[src/rtl/alu_seq.sv]
// alu_seq: registered sequential ALU, one operation per START/DONE handshake.
// Logic, move, add and sub finish in one cycle. Shifts and rotates step one bit per cycle.
//
// Optional feature macro: ALU_SEQ_ROTATE_EN
//   defined   -> opcodes 9 (ROR) and 10 (ROL) rotate through carry on {SC_IN, A}
//   undefined -> opcodes 9 and 10 decode as illegal, and no rotate logic is built
//
// Parameters:
//   W   datapath width (>= 4)
//   CW  shift-amount field width, $clog2(W)+1 (derived, not overridable)
//
// Ports:
//   i_clk      clock, rising edge
//   i_reset    synchronous active-high reset
//   i_start    request, sampled only while idle
//   i_op       4-bit opcode, captured with i_start
//   i_inputa   operand A, captured with i_start
//   i_inputb   operand B or shift amount (low CW bits), captured with i_start
//   i_sc_in    carry in, captured with i_start
//   o_busy     high whenever the unit is not idle
//   o_done     one-cycle pulse; results are valid in this cycle
//   o_out      registered result, held until the next o_done
//   o_sc_out   registered carry, or the last bit shifted out
//   o_zero     registered (o_out == 0)
//   o_illegal  high together with o_done for an unsupported opcode
module alu_seq #(
    parameter  int W  = 8,
    localparam int CW = $clog2(W) + 1
) (
    input  logic         i_clk,
    input  logic         i_reset,
    input  logic         i_start,
    input  logic [3:0]   i_op,
    input  logic [W-1:0] i_inputa,
    input  logic [W-1:0] i_inputb,
    input  logic         i_sc_in,
    output logic         o_busy,
    output logic         o_done,
    output logic [W-1:0] o_out,
    output logic         o_sc_out,
    output logic         o_zero,
    output logic         o_illegal
);

    localparam logic [3:0] OP_MOV  = 4'd0;
    localparam logic [3:0] OP_MOVR = 4'd1;
    localparam logic [3:0] OP_XOR  = 4'd2;
    localparam logic [3:0] OP_OR   = 4'd3;
    localparam logic [3:0] OP_AND  = 4'd4;
    localparam logic [3:0] OP_ADD  = 4'd5;
    localparam logic [3:0] OP_SUB  = 4'd6;
    localparam logic [3:0] OP_SHR  = 4'd7;
    localparam logic [3:0] OP_SHL  = 4'd8;
`ifdef ALU_SEQ_ROTATE_EN
    localparam logic [3:0] OP_ROR  = 4'd9;
    localparam logic [3:0] OP_ROL  = 4'd10;
`endif

    // Logical shifts saturate here: past W+1 steps nothing changes any more.
    localparam logic [CW-1:0] SH_MAX = CW'(W + 1);

    typedef enum logic [1:0] {
        S_IDLE  = 2'd0,
        S_SHIFT = 2'd1,
        S_FIN   = 2'd2
    } state_t;

    state_t          r_state;
    state_t          w_state_nxt;

    logic [3:0]      r_op;
    logic [W-1:0]    r_a;
    logic            r_c;
    logic [CW-1:0]   r_cnt;

    logic [W-1:0]    r_out;
    logic            r_sc;
    logic            r_zero;
    logic            r_illegal;

    logic [CW-1:0]   w_amt;
    logic [CW-1:0]   w_n;
    logic            w_shift_op;
    logic            w_go_shift;
    logic [W-1:0]    w_res;
    logic            w_c;
    logic            w_ill;

    logic [W-1:0]    w_step_a;
    logic            w_step_c;

    logic            w_accept;
    logic            w_last;

    // ------------------------------------------------------------------
    // Decode of the incoming request. Single-cycle results are produced
    // here directly from the inputs and loaded on the acceptance edge.
    // ------------------------------------------------------------------
    assign w_amt = i_inputb[CW-1:0];

    always_comb begin
        w_shift_op = 1'b0;
        w_n        = '0;
        w_res      = '0;
        w_c        = 1'b0;
        w_ill      = 1'b0;
        case (i_op)
            OP_MOV: begin
                w_res = i_inputa;
            end
            OP_MOVR: begin
                w_res = i_inputb;
            end
            OP_XOR: begin
                w_res = i_inputa ^ i_inputb;
            end
            OP_OR: begin
                w_res = i_inputa | i_inputb;
            end
            OP_AND: begin
                w_res = i_inputa & i_inputb;
            end
            OP_ADD: begin
                {w_c, w_res} = {1'b0, i_inputa}
                             + {1'b0, i_inputb}
                             + {{W{1'b0}}, i_sc_in};
            end
            OP_SUB: begin
                // Carry out set means no borrow.
                {w_c, w_res} = {1'b0, i_inputa}
                             + {1'b0, ~i_inputb}
                             + {{W{1'b0}}, 1'b1};
            end
            OP_SHR, OP_SHL: begin
                w_shift_op = 1'b1;
                w_n        = (w_amt > SH_MAX) ? SH_MAX : w_amt;
                w_res      = i_inputa;
                w_c        = 1'b0;
            end
`ifdef ALU_SEQ_ROTATE_EN
            OP_ROR, OP_ROL: begin
                // Zero-step rotate leaves {SC_IN, A} untouched.
                w_shift_op = 1'b1;
                w_n        = w_amt;
                w_res      = i_inputa;
                w_c        = i_sc_in;
            end
`endif
            default: begin
                w_ill = 1'b1;
            end
        endcase
    end

    assign w_go_shift = w_shift_op && (w_n != '0);

    // ------------------------------------------------------------------
    // One single-bit step of the captured shift/rotate.
    // ------------------------------------------------------------------
    always_comb begin
        w_step_a = r_a;
        w_step_c = r_c;
        case (r_op)
            OP_SHR: begin
                w_step_a = {1'b0, r_a[W-1:1]};
                w_step_c = r_a[0];
            end
            OP_SHL: begin
                {w_step_c, w_step_a} = {r_a, 1'b0};
            end
`ifdef ALU_SEQ_ROTATE_EN
            OP_ROR: begin
                {w_step_a, w_step_c} = {r_c, r_a};
            end
            OP_ROL: begin
                {w_step_c, w_step_a} = {r_a, r_c};
            end
`endif
            default: begin
                w_step_a = r_a;
                w_step_c = r_c;
            end
        endcase
    end

    // ------------------------------------------------------------------
    // Control FSM
    // ------------------------------------------------------------------
    always_ff @(posedge i_clk) begin
        if (i_reset) begin
            r_state <= S_IDLE;
        end else begin
            r_state <= w_state_nxt;
        end
    end

    always_comb begin
        w_state_nxt = r_state;
        w_accept    = 1'b0;
        w_last      = 1'b0;
        case (r_state)
            S_IDLE: begin
                if (i_start) begin
                    w_accept    = 1'b1;
                    w_state_nxt = w_go_shift ? S_SHIFT : S_FIN;
                end
            end
            S_SHIFT: begin
                if (r_cnt == CW'(1)) begin
                    w_last      = 1'b1;
                    w_state_nxt = S_FIN;
                end
            end
            S_FIN: begin
                w_state_nxt = S_IDLE;
            end
            default: begin
                w_state_nxt = S_IDLE;
            end
        endcase
    end

    // ------------------------------------------------------------------
    // Datapath registers. Visible results change only on the edge that
    // enters FIN; intermediate shift values stay in r_a/r_c.
    // ------------------------------------------------------------------
    always_ff @(posedge i_clk) begin
        if (i_reset) begin
            r_op      <= '0;
            r_a       <= '0;
            r_c       <= 1'b0;
            r_cnt     <= '0;
            r_out     <= '0;
            r_sc      <= 1'b0;
            r_zero    <= 1'b1;
            r_illegal <= 1'b0;
        end else begin
            // The illegal flag lives only for the FIN cycle.
            r_illegal <= 1'b0;
            if (w_accept) begin
                r_op  <= i_op;
                r_a   <= i_inputa;
                r_c   <= i_sc_in;
                r_cnt <= w_n;
                if (!w_go_shift) begin
                    r_out     <= w_res;
                    r_sc      <= w_c;
                    r_zero    <= (w_res == '0);
                    r_illegal <= w_ill;
                end
            end else if (r_state == S_SHIFT) begin
                r_a   <= w_step_a;
                r_c   <= w_step_c;
                r_cnt <= r_cnt - CW'(1);
                if (w_last) begin
                    r_out  <= w_step_a;
                    r_sc   <= w_step_c;
                    r_zero <= (w_step_a == '0);
                end
            end
        end
    end

    assign o_busy    = (r_state != S_IDLE);
    assign o_done    = (r_state == S_FIN);
    assign o_out     = r_out;
    assign o_sc_out  = r_sc;
    assign o_zero    = r_zero;
    assign o_illegal = r_illegal;

endmodule

[config.mk]
export PLATFORM = ihp-sg13g2
export DESIGN_NAME = alu_seq
export DESIGN_NICKNAME = d
export VERILOG_FILES = /design/src/rtl/alu_seq.sv
export SDC_FILE = /design/constraint.sdc
export NUM_CORES = 1
export LEC_CHECK = 0
export BUFFER_PORTS_ARGS = -buffer_cell sg13g2_buf_2
export CORE_UTILIZATION = 40
export DETAILED_ROUTE_END_ITERATION = 7
export SYNTH_ARGS = -nofsm -noshare
export SYNTH_HDL_FRONTEND = slang
export SYNTH_SLANG_ARGS = --single-unit
export TNS_END_PERCENT = 100
[constraint.sdc]
create_clock -name i_clk -period 3.4 [get_ports i_clk]
set_input_delay 0.17 -clock i_clk [delete_from_list [all_inputs] [get_ports i_clk]]
set_output_delay 0.17 -clock i_clk [all_outputs]
set_load 0.02 [all_outputs]
-- After elaboration in Yosys (flattened, before gate mapping)
Cells that the tools add are included.
- input port bits: 24
- flip-flop bits (word level): 30
- word-level logic and storage cells: 85
- output and inout port bits: 13
- mux-type cells: 34
- $lt $le $gt $ge: 1
- bitwise operators: 5
- $add $sub $neg: 5
- reductions and logical operators: 15
- equality and inequality tests: 16
- operators with widths (operator ; number):
    $pmux W8 S7 ; 1
    $mux W8 ; 6
    $eq A4 B3 Y1 const B ; 5
    $add A8 B8 Y9 ; 2
    $logic_not A8 Y1 ; 2
    $mux W1 ; 16
    $mux W4 ; 4
    $pmux W8 S2 ; 1
    $add A9 B1 Y9 ; 1
    $add A9 B1 Y9 const B ; 1
    $reduce_or A9 Y1 ; 1
    $and A8 B8 Y8 ; 1
    $eq A4 B1 Y1 const B ; 2
    $eq A4 B2 Y1 const B ; 2
    $eq A4 B4 Y1 const B ; 2
    $not A8 Y8 ; 1
    $or A8 B8 Y8 ; 1
    $xor A8 B8 Y8 ; 1
    $mux W2 ; 3
    $ne A2 B2 Y1 const B ; 3
    $reduce_bool A2 Y1 ; 3
    $reduce_or A3 Y1 ; 2
    $gt A4 B4 Y1 const B ; 1
    $logic_not A4 Y1 ; 1
    other kinds (12) ; 13

-- Depth between registers and ports, before layout
Gate-level depths: netlist (run 1).
- depth in word-level cells: 8
- mapped depth: 11
- gate-level depth less buffers: 9

-- Least setup slack after synthesis (run 1)
OpenSTA, ideal clock, no wires.
- path kind: reg-to-reg
- start: register r_op[3]
- end: register r_zero (netlist: o_zero)
- setup slack: 1.940 ns
- library setup time: 0.127 ns
- arrival time: 1.333 ns
- stages on the path, launching flop included: 10
- required time: 3.273 ns
- path buffers: 0
- period minus slack after synthesis: 1.460 ns
- cells stage by stage: dfrbpq_1 > inv_4 > nor4_2 > nor2_2 > a221oi_1 > nand4_1 > nor2_1 > nand4_1 > a21o_1 > o21ai_1
- word-level cells in the longest chain between the ends: 6
- elaborated cells between the ends (all ways): 7
- those cells by class: eq/ne: 2; mux: 4; reduce/logical: 1
- ends and longest elaborated chain (item ; line ; RTL):
    start, declared ; 71 ; logic [3:0] r_op;
    start signal, assigned ; 241 ; r_op <= i_op;
    $eq A4 B4 Y1 or $eq A4 B3 Y1 (tied branches) ; 163 ; case (r_op)
    $pmux W8 S2 * ; 163 ;
    $logic_not A8 Y1 * ; 258 ; r_zero <= (w_step_a == '0);
    $mux W1 * ; 255 ; if (w_last) begin
    $mux W1 * ; 251 ; end else if (r_state == S_SHIFT) begin
    $mux W1 * ; 240 ; if (w_accept) begin
    end signal, assigned ; 248 ; r_zero <= (w_res == '0);
    end signal, assigned ; 258 ;
    end, declared ; 78 ; logic r_zero;
Mark *: on every way between the ends. The rest lies on a longest branch, timed or not. The select of a mux whose other input is x is not followed.
A chain may end at the register's enable or synchronous reset.

-- Final worst setup path (run 1)
- start: register r_state[0]
- end: register r_zero (netlist: o_zero)
- word-level cells in the longest chain between the ends: 4
- elaborated cells between the ends (all ways): 9
- those cells by class: eq/ne: 2; mux: 3; reduce/logical: 4
- ends and longest elaborated chain (item ; line ; RTL):
    start, declared ; 68 ; state_t r_state;
    start signal, assigned ; 193 ; r_state <= w_state_nxt;
    $eq A2 B1 Y1 or $logic_not A2 Y1 (tied branches) ; 201, 251 ;
    $mux W1 ; 201 ; case (r_state)
    $reduce_bool A2 Y1 (no source line) or $ne A2 B2 Y1 (tied branches) ; - ;
    $reduce_and A3 Y1 (no source line) ; - ;
Several ways; a longest one is shown, not always the timed one.

==> metrics, run 1 <==
Pleak=0.4578 uW; largest family of logic cells by synthesized area=simple AND/OR/NAND/NOR gates; CP required=3.49 ns; post-synthesis compound-gate area fraction=0.2326; final setup TNS=0 ns; hold_buf cts=0; #FFs+latches synth=30; wl on Metal2=6441 um; post-route cell area=just over 6000 sq um; Worst Setup Start Kind=flip-flop; Metal4 routed wirelength=a little over 500 um; Ys Warns=1; I/O Buffers=36; die area=23,200 sq um; count of final setup violators=0; fraction of synthesized cell area in xor and xnor cells=0.05274; Non-Filler Instances=530; first drt pass iteration count=4; Post-Route WL=12,520 um; Max Buffers Root-to-Sink=2; Initial Util=0.4162; post-synthesis sequential area ratio=0.2670; share of layout cells above drive strength 1=0.09434; setup ws final=approximately 1.6 ns; CP Buf/Inv Count=1; Net count, final=about 550; Critical Path End Type=flip-flop; Detail Placement HPWL=between 10,000 and 15,000 um; vias in the first global route=approximately 3,400; Area Growth Syn to Fin=10.78%; vias per cell=6.294; pwr dens=154.8 nW/um^2; Worst Clk Skew=0.008344 ns; VDD IR max=1.766 mV; Final Max Tran Viols=0; postcts setup bufs=0; total global-route track usage=0.07499; post-layout min period=approximately 1.8 ns; post-synthesis simple-gate area fraction=0.3402; most frequent cells in the layout=nor2_1, nand2_1, a21oi_1, o21ai_1, buf_1; Fin. Hold Viols=0; status=completed; Min-Delay Path Class=in2reg; first-pass GRT wire length=20,510 um; initial antenna violation count=0; RSZ-0062 raised after global routing=no; CP max stage cell=dfrbpq_1; initial DRC count=182; max-fanout violation count=0; post-synth cell types=33; die width=roughly 150 um; io pins=37; via count=around 3,300; DRC=0; GP Congestion=approximately 0.51; part of the cycle the worst path needs=0.5165; post-cts sizing count=0; CP top delay family=simple AND/OR/NAND/NOR gates; type of the worst setup path=reg2reg; Crit path largest cell delay=0.21 ns; Tapcell Cnt=0; Core ar.=13,230 sq um; Syn Inst Count=458; Placed Cells=519; Critical Path Most Common Cell=o21ai_1; Metal3 WL post-DR=5560 um; cell row count=30; fmax=0.5695 GHz; most common flop cell mapped by yosys=dfrbpq_1; pin count of the biggest net entering global routing=9; Mean Syn Cell Area=approximately 12 sq um; worst path arrival time=1.85 ns; cts bufs inserted=9; grt ovf=0; worst hold slack=roughly 0.18 ns; antenna-violating nets left=0; Root Driver=buf_4; area post-placement=5957 sq um; Hold Startpoint=i_op[3]; Max Fanout on Critical Path=8; Clock Latency Late Sink=0.22 ns; maxcap violations=0; Post-Place Setup Slack=1.455 ns; Chip Height=152.3 um; Post-Syn Area=approximately 5500 sq um; CTS tree=built; # clock sinks=30; critical path startpoint=r_state[0]; ANT cells=0; clock transition at the registers of the reported paths=0.04 ns; drt wl/cell=23.62 um; Slew HR=0.8441; Worst Tran Pin Value=0.3908 ns; Max H-tree Level=3; multiplexer area fraction after synthesis=0.01978; CP cell instances=buf_1 > nor2_1 > and2_1 > o21ai_1 > nand2_1 > nor3_1 > nor4_1 > nand4_1 > or3_1 > o21ai_1; R2R Path Start=r_state[0]
==> area by class of cell <==
| cell class | instances | area [sq um] |
|---|---|---|
| Clock inverter | 2 | 10.89 |
| Timing Repair Buffer | 73 | 595.1 |
| Inverter | 21 | 121.6 |
| Multi-Input combinational cell | 365 | 3553 |
| Clock buffer | 9 | 130.6 |
| Tie cell | 30 | 217.7 |
| Fill cell | 869 | 7129 |
| Sequential cell | 30 | 1470 |
==> synth_stat cells (9+ instances only) <==
master     n  area (sq um)
a21o_1     9         114.3
a21oi_1   40         362.9
a221oi_1  18         261.3
a22oi_1   19         206.1
and2_1    15         136.1
buf_1     26         188.7
buf_2     13         117.9
dfrbpq_1  30          1470
inv_1     19         103.4
nand2_1   51         370.1
nand2b_1  11         99.79
nand3_1   18         163.3
nor2_1    51         370.1
nor2b_1   11         99.79
nor3_1    21         190.5
o21ai_1   37         335.7
xnor2_1   14         203.2
==> where the power goes <==
part	switching, uW	internal [uW]
Sequential	13.7	510
Combinational	147	90.9
Clock	84.1	98.3
Total	244	699
==> state kept, by name (all words and copies together), names as in the netlist <==
register   flops
o_sc_out       1
o_out          8
o_zero         1
r_state        2
r_a            8
o_illegal      1
r_cnt          4
r_c            1
r_op           4
==> logic make-up after synthesis <==
logic type                after synthesis
xor gates and xnor gates               20
other                                   1
buffers and inverters                  62
AOI/OAI and AO/OA                     123
and+or+nand+nor                       216
muxes                                   6
DFF                                    30
==> metal layers <==
layer   global-route usage  share of wire  vias to the layer above
Metal2              0.1884           0.51                     1513
Metal3              0.1188           0.44                       93
Metal4            0.001174          0.041                        0
Metal1                   -              -                     1730
Metal5                   0              0                        -
==> worst reg2reg max path: stages, from the launching register on <==
cell	delay (ns)
dfrbpq_1	0.21
buf_1	0.15
nor2_1	0.15
and2_1	0.19
o21ai_1	0.17
nand2_1	0.15
nor3_1	0.09
nor4_1	0.17
nand4_1	0.13
or3_1	0.17
o21ai_1	0.07
==> path summary, 6_finish.rpt <==
kind	endpoint	cells after the start	slack (ns)
worst max-delay path	o_zero	10	1.64
worst min-delay path	r_op[3]	3	0.18
worst max register to register	o_zero	10	1.64
worst min register to register	o_out[0]	2	0.29
==> per-stage QoR <==
stage | util | total power [uW]
after floorplan | - | 699.5
after global placement | 0.4503 | 761.2
after detailed placement | 0.4503 | 763.4
after CTS | 0.4610 | 946.3
after global routing | 0.4610 | 996.0
final | 0.4610 | 943.8
Note: power is estimated with default switching activity, not from simulation.
==> inputs of run 2 (changes only) <==
- ABC_AREA: unset -> 1
- clock period: 3.4 -> 1.7 ns (I/O delays scaled with it)
==> run 2 against run 1 <==
  * Register-to-register slack got worse by 1.4 ns
  * Hold slack worse by 0.12 ns
  * Core utilization up 3.5 points
  * Die area fell by 15%
  * Combinational power rose by 85%
  * Total power rose by 99%
==> metrics, run 2 <==
Min-Delay Path Class=in2reg (unchanged); Worst Clk Skew=0.004775 ns (was 0.008344 ns); fmax=0.6873 GHz (was 0.5695 GHz); Worst Setup Start Kind=flip-flop (unchanged); worst reg-to-reg setup slack=0.25 ns (was 1.64 ns); most numerous cell in the Yosys netlist=nand2_1; Placed Cells=452 (was 519); worst setup path endpoint=o_zero (unchanged); post-layout min period=1.455 ns (was 1.756 ns); status=completed (unchanged); die area=19,800 sq um (was 23,200 sq um); Slew HR=0.8720 (was 0.8441); clock transition at the registers of the reported paths=0.04 ns (about the same); vias in the first global route=2,747 (was 3,400); die width=140.7 um (was 152.3 um); Chip Height=140.7 um (was 152.3 um); type of the worst setup path=reg2reg (unchanged); CTS tree=built (unchanged); Post-Place Setup Slack=0.08151 ns (was 1.455 ns); vias per cell=5.963 (was 6.294); setup ws final=0.2450 ns (was 1.644 ns); R2R Path Start=r_state[0] (unchanged); most common cell after layout, fill and taps aside=nand2_1; Max Buffers Root-to-Sink=2 (unchanged); Root Driver=buf_4 (unchanged); fraction of synthesized cell area in xor and xnor cells=0.03247 (was 0.05274); first-pass GRT wire length=17,060 um (was 20,510 um); count of final setup violators=0 (unchanged); Max Fanout on Critical Path=2 (was 8); VDD IR max=3.642 mV (was 1.766 mV); area share of the largest cell type after synthesis=0.3288 (was 0.2670); critical path startpoint=r_state[0] (unchanged); Critical Path End Type=flip-flop (unchanged); post-synthesis compound-gate area fraction=0.2264 (was 0.2326); max-fanout violation count=0 (unchanged); largest family of logic cells by synthesized area=simple AND/OR/NAND/NOR gates (unchanged); worst path arrival time=1.56 ns (was 1.85 ns); ANT cells=0 (unchanged); Tapcell Cnt=0 (unchanged); Clock Latency Late Sink=0.22 ns (about the same); RSZ-0062 raised after global routing=no (unchanged); part of the cycle the worst path needs=0.8559 (was 0.5165); Initial Util=0.4167 (was 0.4162); pwr dens=352.6 nW/um^2 (was 154.8 nW/um^2); grt ovf=0 (unchanged); io pins=37 (unchanged); Synth top cells by count=nand2_1, inv_1, nor2_1 (was nand2_1, nor2_1, a21oi_1); antenna-violating nets left=0 (unchanged); Detail Placement HPWL=8885 um (was 10,070 um); Post-Syn Area=4471 sq um (was 5505 sq um); post-synthesis sequential area ratio=0.3288 (was 0.2670); CP required=1.81 ns (was 3.49 ns); drt wl/cell=23.22 um (was 23.62 um); most common flop cell mapped by yosys=dfrbpq_1 (unchanged); Area Growth Syn to Fin=19.03% (was 10.78%); Synth area leaders=dfrbpq_1, nand2_1, a21oi_1 (was dfrbpq_1, nand2_1, nor2_1); via count=2,761 (was 3,336); Pleak=0.3540 uW (was 0.4578 uW); maxcap violations=0 (unchanged); Net count, final=487 (was 554); Ys Warns=1 (unchanged); final setup TNS=0 ns (unchanged); Final Max Tran Viols=0 (unchanged); share of layout cells above drive strength 1=0.1728 (was 0.09434); #FFs+latches synth=30 (unchanged); I/O Buffers=36 (unchanged); multiplexer area fraction after synthesis=0 (was 0.01978); Worst Tran Pin Value=0.3211 ns (was 0.3908 ns); postcts setup bufs=0 (unchanged); pin count of the biggest net entering global routing=9 (unchanged); hold_buf cts=0 (unchanged); Mean Syn Cell Area=12.35 sq um (was 12.02 sq um); Worst R2R Path Depth=16 (was 10); dominant cell type by area after synthesis=dfrbpq_1 (unchanged); Fin. Hold Viols=0 (unchanged); cts bufs inserted=9 (unchanged); Syn Inst Count=362 (was 458); initial antenna violation count=0 (unchanged); post-synth cell types=30 (was 33); Post-Route WL=10,750 um (was 12,520 um); # clock sinks=30 (unchanged); total global-route track usage=0.07703 (was 0.07499); Max H-tree Level=3 (unchanged); first drt pass iteration count=4 (unchanged); Core ar.=10,730 sq um (was 13,230 sq um); post-cts sizing count=0 (unchanged); Non-Filler Instances=463 (was 530); most frequent cells in the layout=nand2_1, inv_1, buf_2, nor2_1 (was nor2_1, nand2_1, a21oi_1, o21ai_1, buf_1); reg2reg end=o_zero (unchanged); cell row count=27 (was 30); DRC=0 (unchanged); initial DRC count=190 (was 182); post-synthesis simple-gate area fraction=0.3478 (was 0.3402); GP Congestion=0.4969 (was 0.5076)
==> run 2: per-stage QoR <==
step / hold slack (ns) / util / power [uW] / cell area, sq um
after floorplan: 0.1408 / - / 1353 / 4681
after global placement: 0.2821 / 0.4828 / 1500 / 5180
after detailed placement: 0.2782 / 0.4828 / 1506 / 5180
after CTS: 0.04258 / 0.4960 / 1883 / 5322
after global routing: 0.04149 / 0.4960 / 1973 / 5322
final: 0.06184 / 0.4960 / 1876 / 5322
==> run 2: power by group <==
group	total, uW	switching, uW	internal (uW)
sequential	1060	28.5	1030
clock	374	177	197
combinational	439	280	159
==> run 2: worst min path at each step <==
stage	from	end	slack (ns)	cells past startpoint
6_report	i_reset	r_state[0]	0.06	2
5_1_grt	i_reset	r_c	0.04	2
4_1_cts	i_reset	r_c	0.04	2
3_5_place_dp	i_reset	r_c	0.28	2
3_3_place_gp	i_reset	r_state[0]	0.28	2
2_1_floorplan	i_reset	r_cnt[0]	0.14	1
==> run 2: cell families after synthesis <==
| group | Yosys count |
|---|---|
| flip-flops | 30 |
| XOR/XNOR | 10 |
| AO/OA/AOI/OAI | 98 |
| buffers and inverters | 45 |
| AND/OR/NAND/NOR | 178 |
| other | 1 |
==> run 2: final cells by class <==
cell class                 instances  area (sq um)
clock buffer                       9         130.6
fill                             679          5407
timing repair buffer              70         582.4
tie                               30         217.7
sequential                        30          1470
inverter                          36         197.8
clock inverter                     2         10.89
multi-input combinational        286          2713
==> run 2: critical path, cell delays in order, from the launching register on <==
cell and delay, ns:
dfrbpq_1 0.18, inv_1 0.04, nand2_1 0.08, nor2b_2 0.07
inv_1 0.05, a21oi_1 0.07, and4_1 0.18, nand3_1 0.08
nor2_1 0.07, nand2b_1 0.06, nor2_1 0.06, nand3_1 0.12
nor2_2 0.08, nand3_1 0.08, nand2_1 0.04, nand2_1 0.05
nand2_1 0.03
==> run 2: per-layer routing <==
metal | GRT usage | up-vias | wire [um]
Metal2 | 0.2062 | 1242 | 5777
Metal1 | - | 1437 | -
Metal4 | 0 | 0 | 543
Metal3 | 0.1131 | 82 | 4430
Metal5 | 0 | - | 0
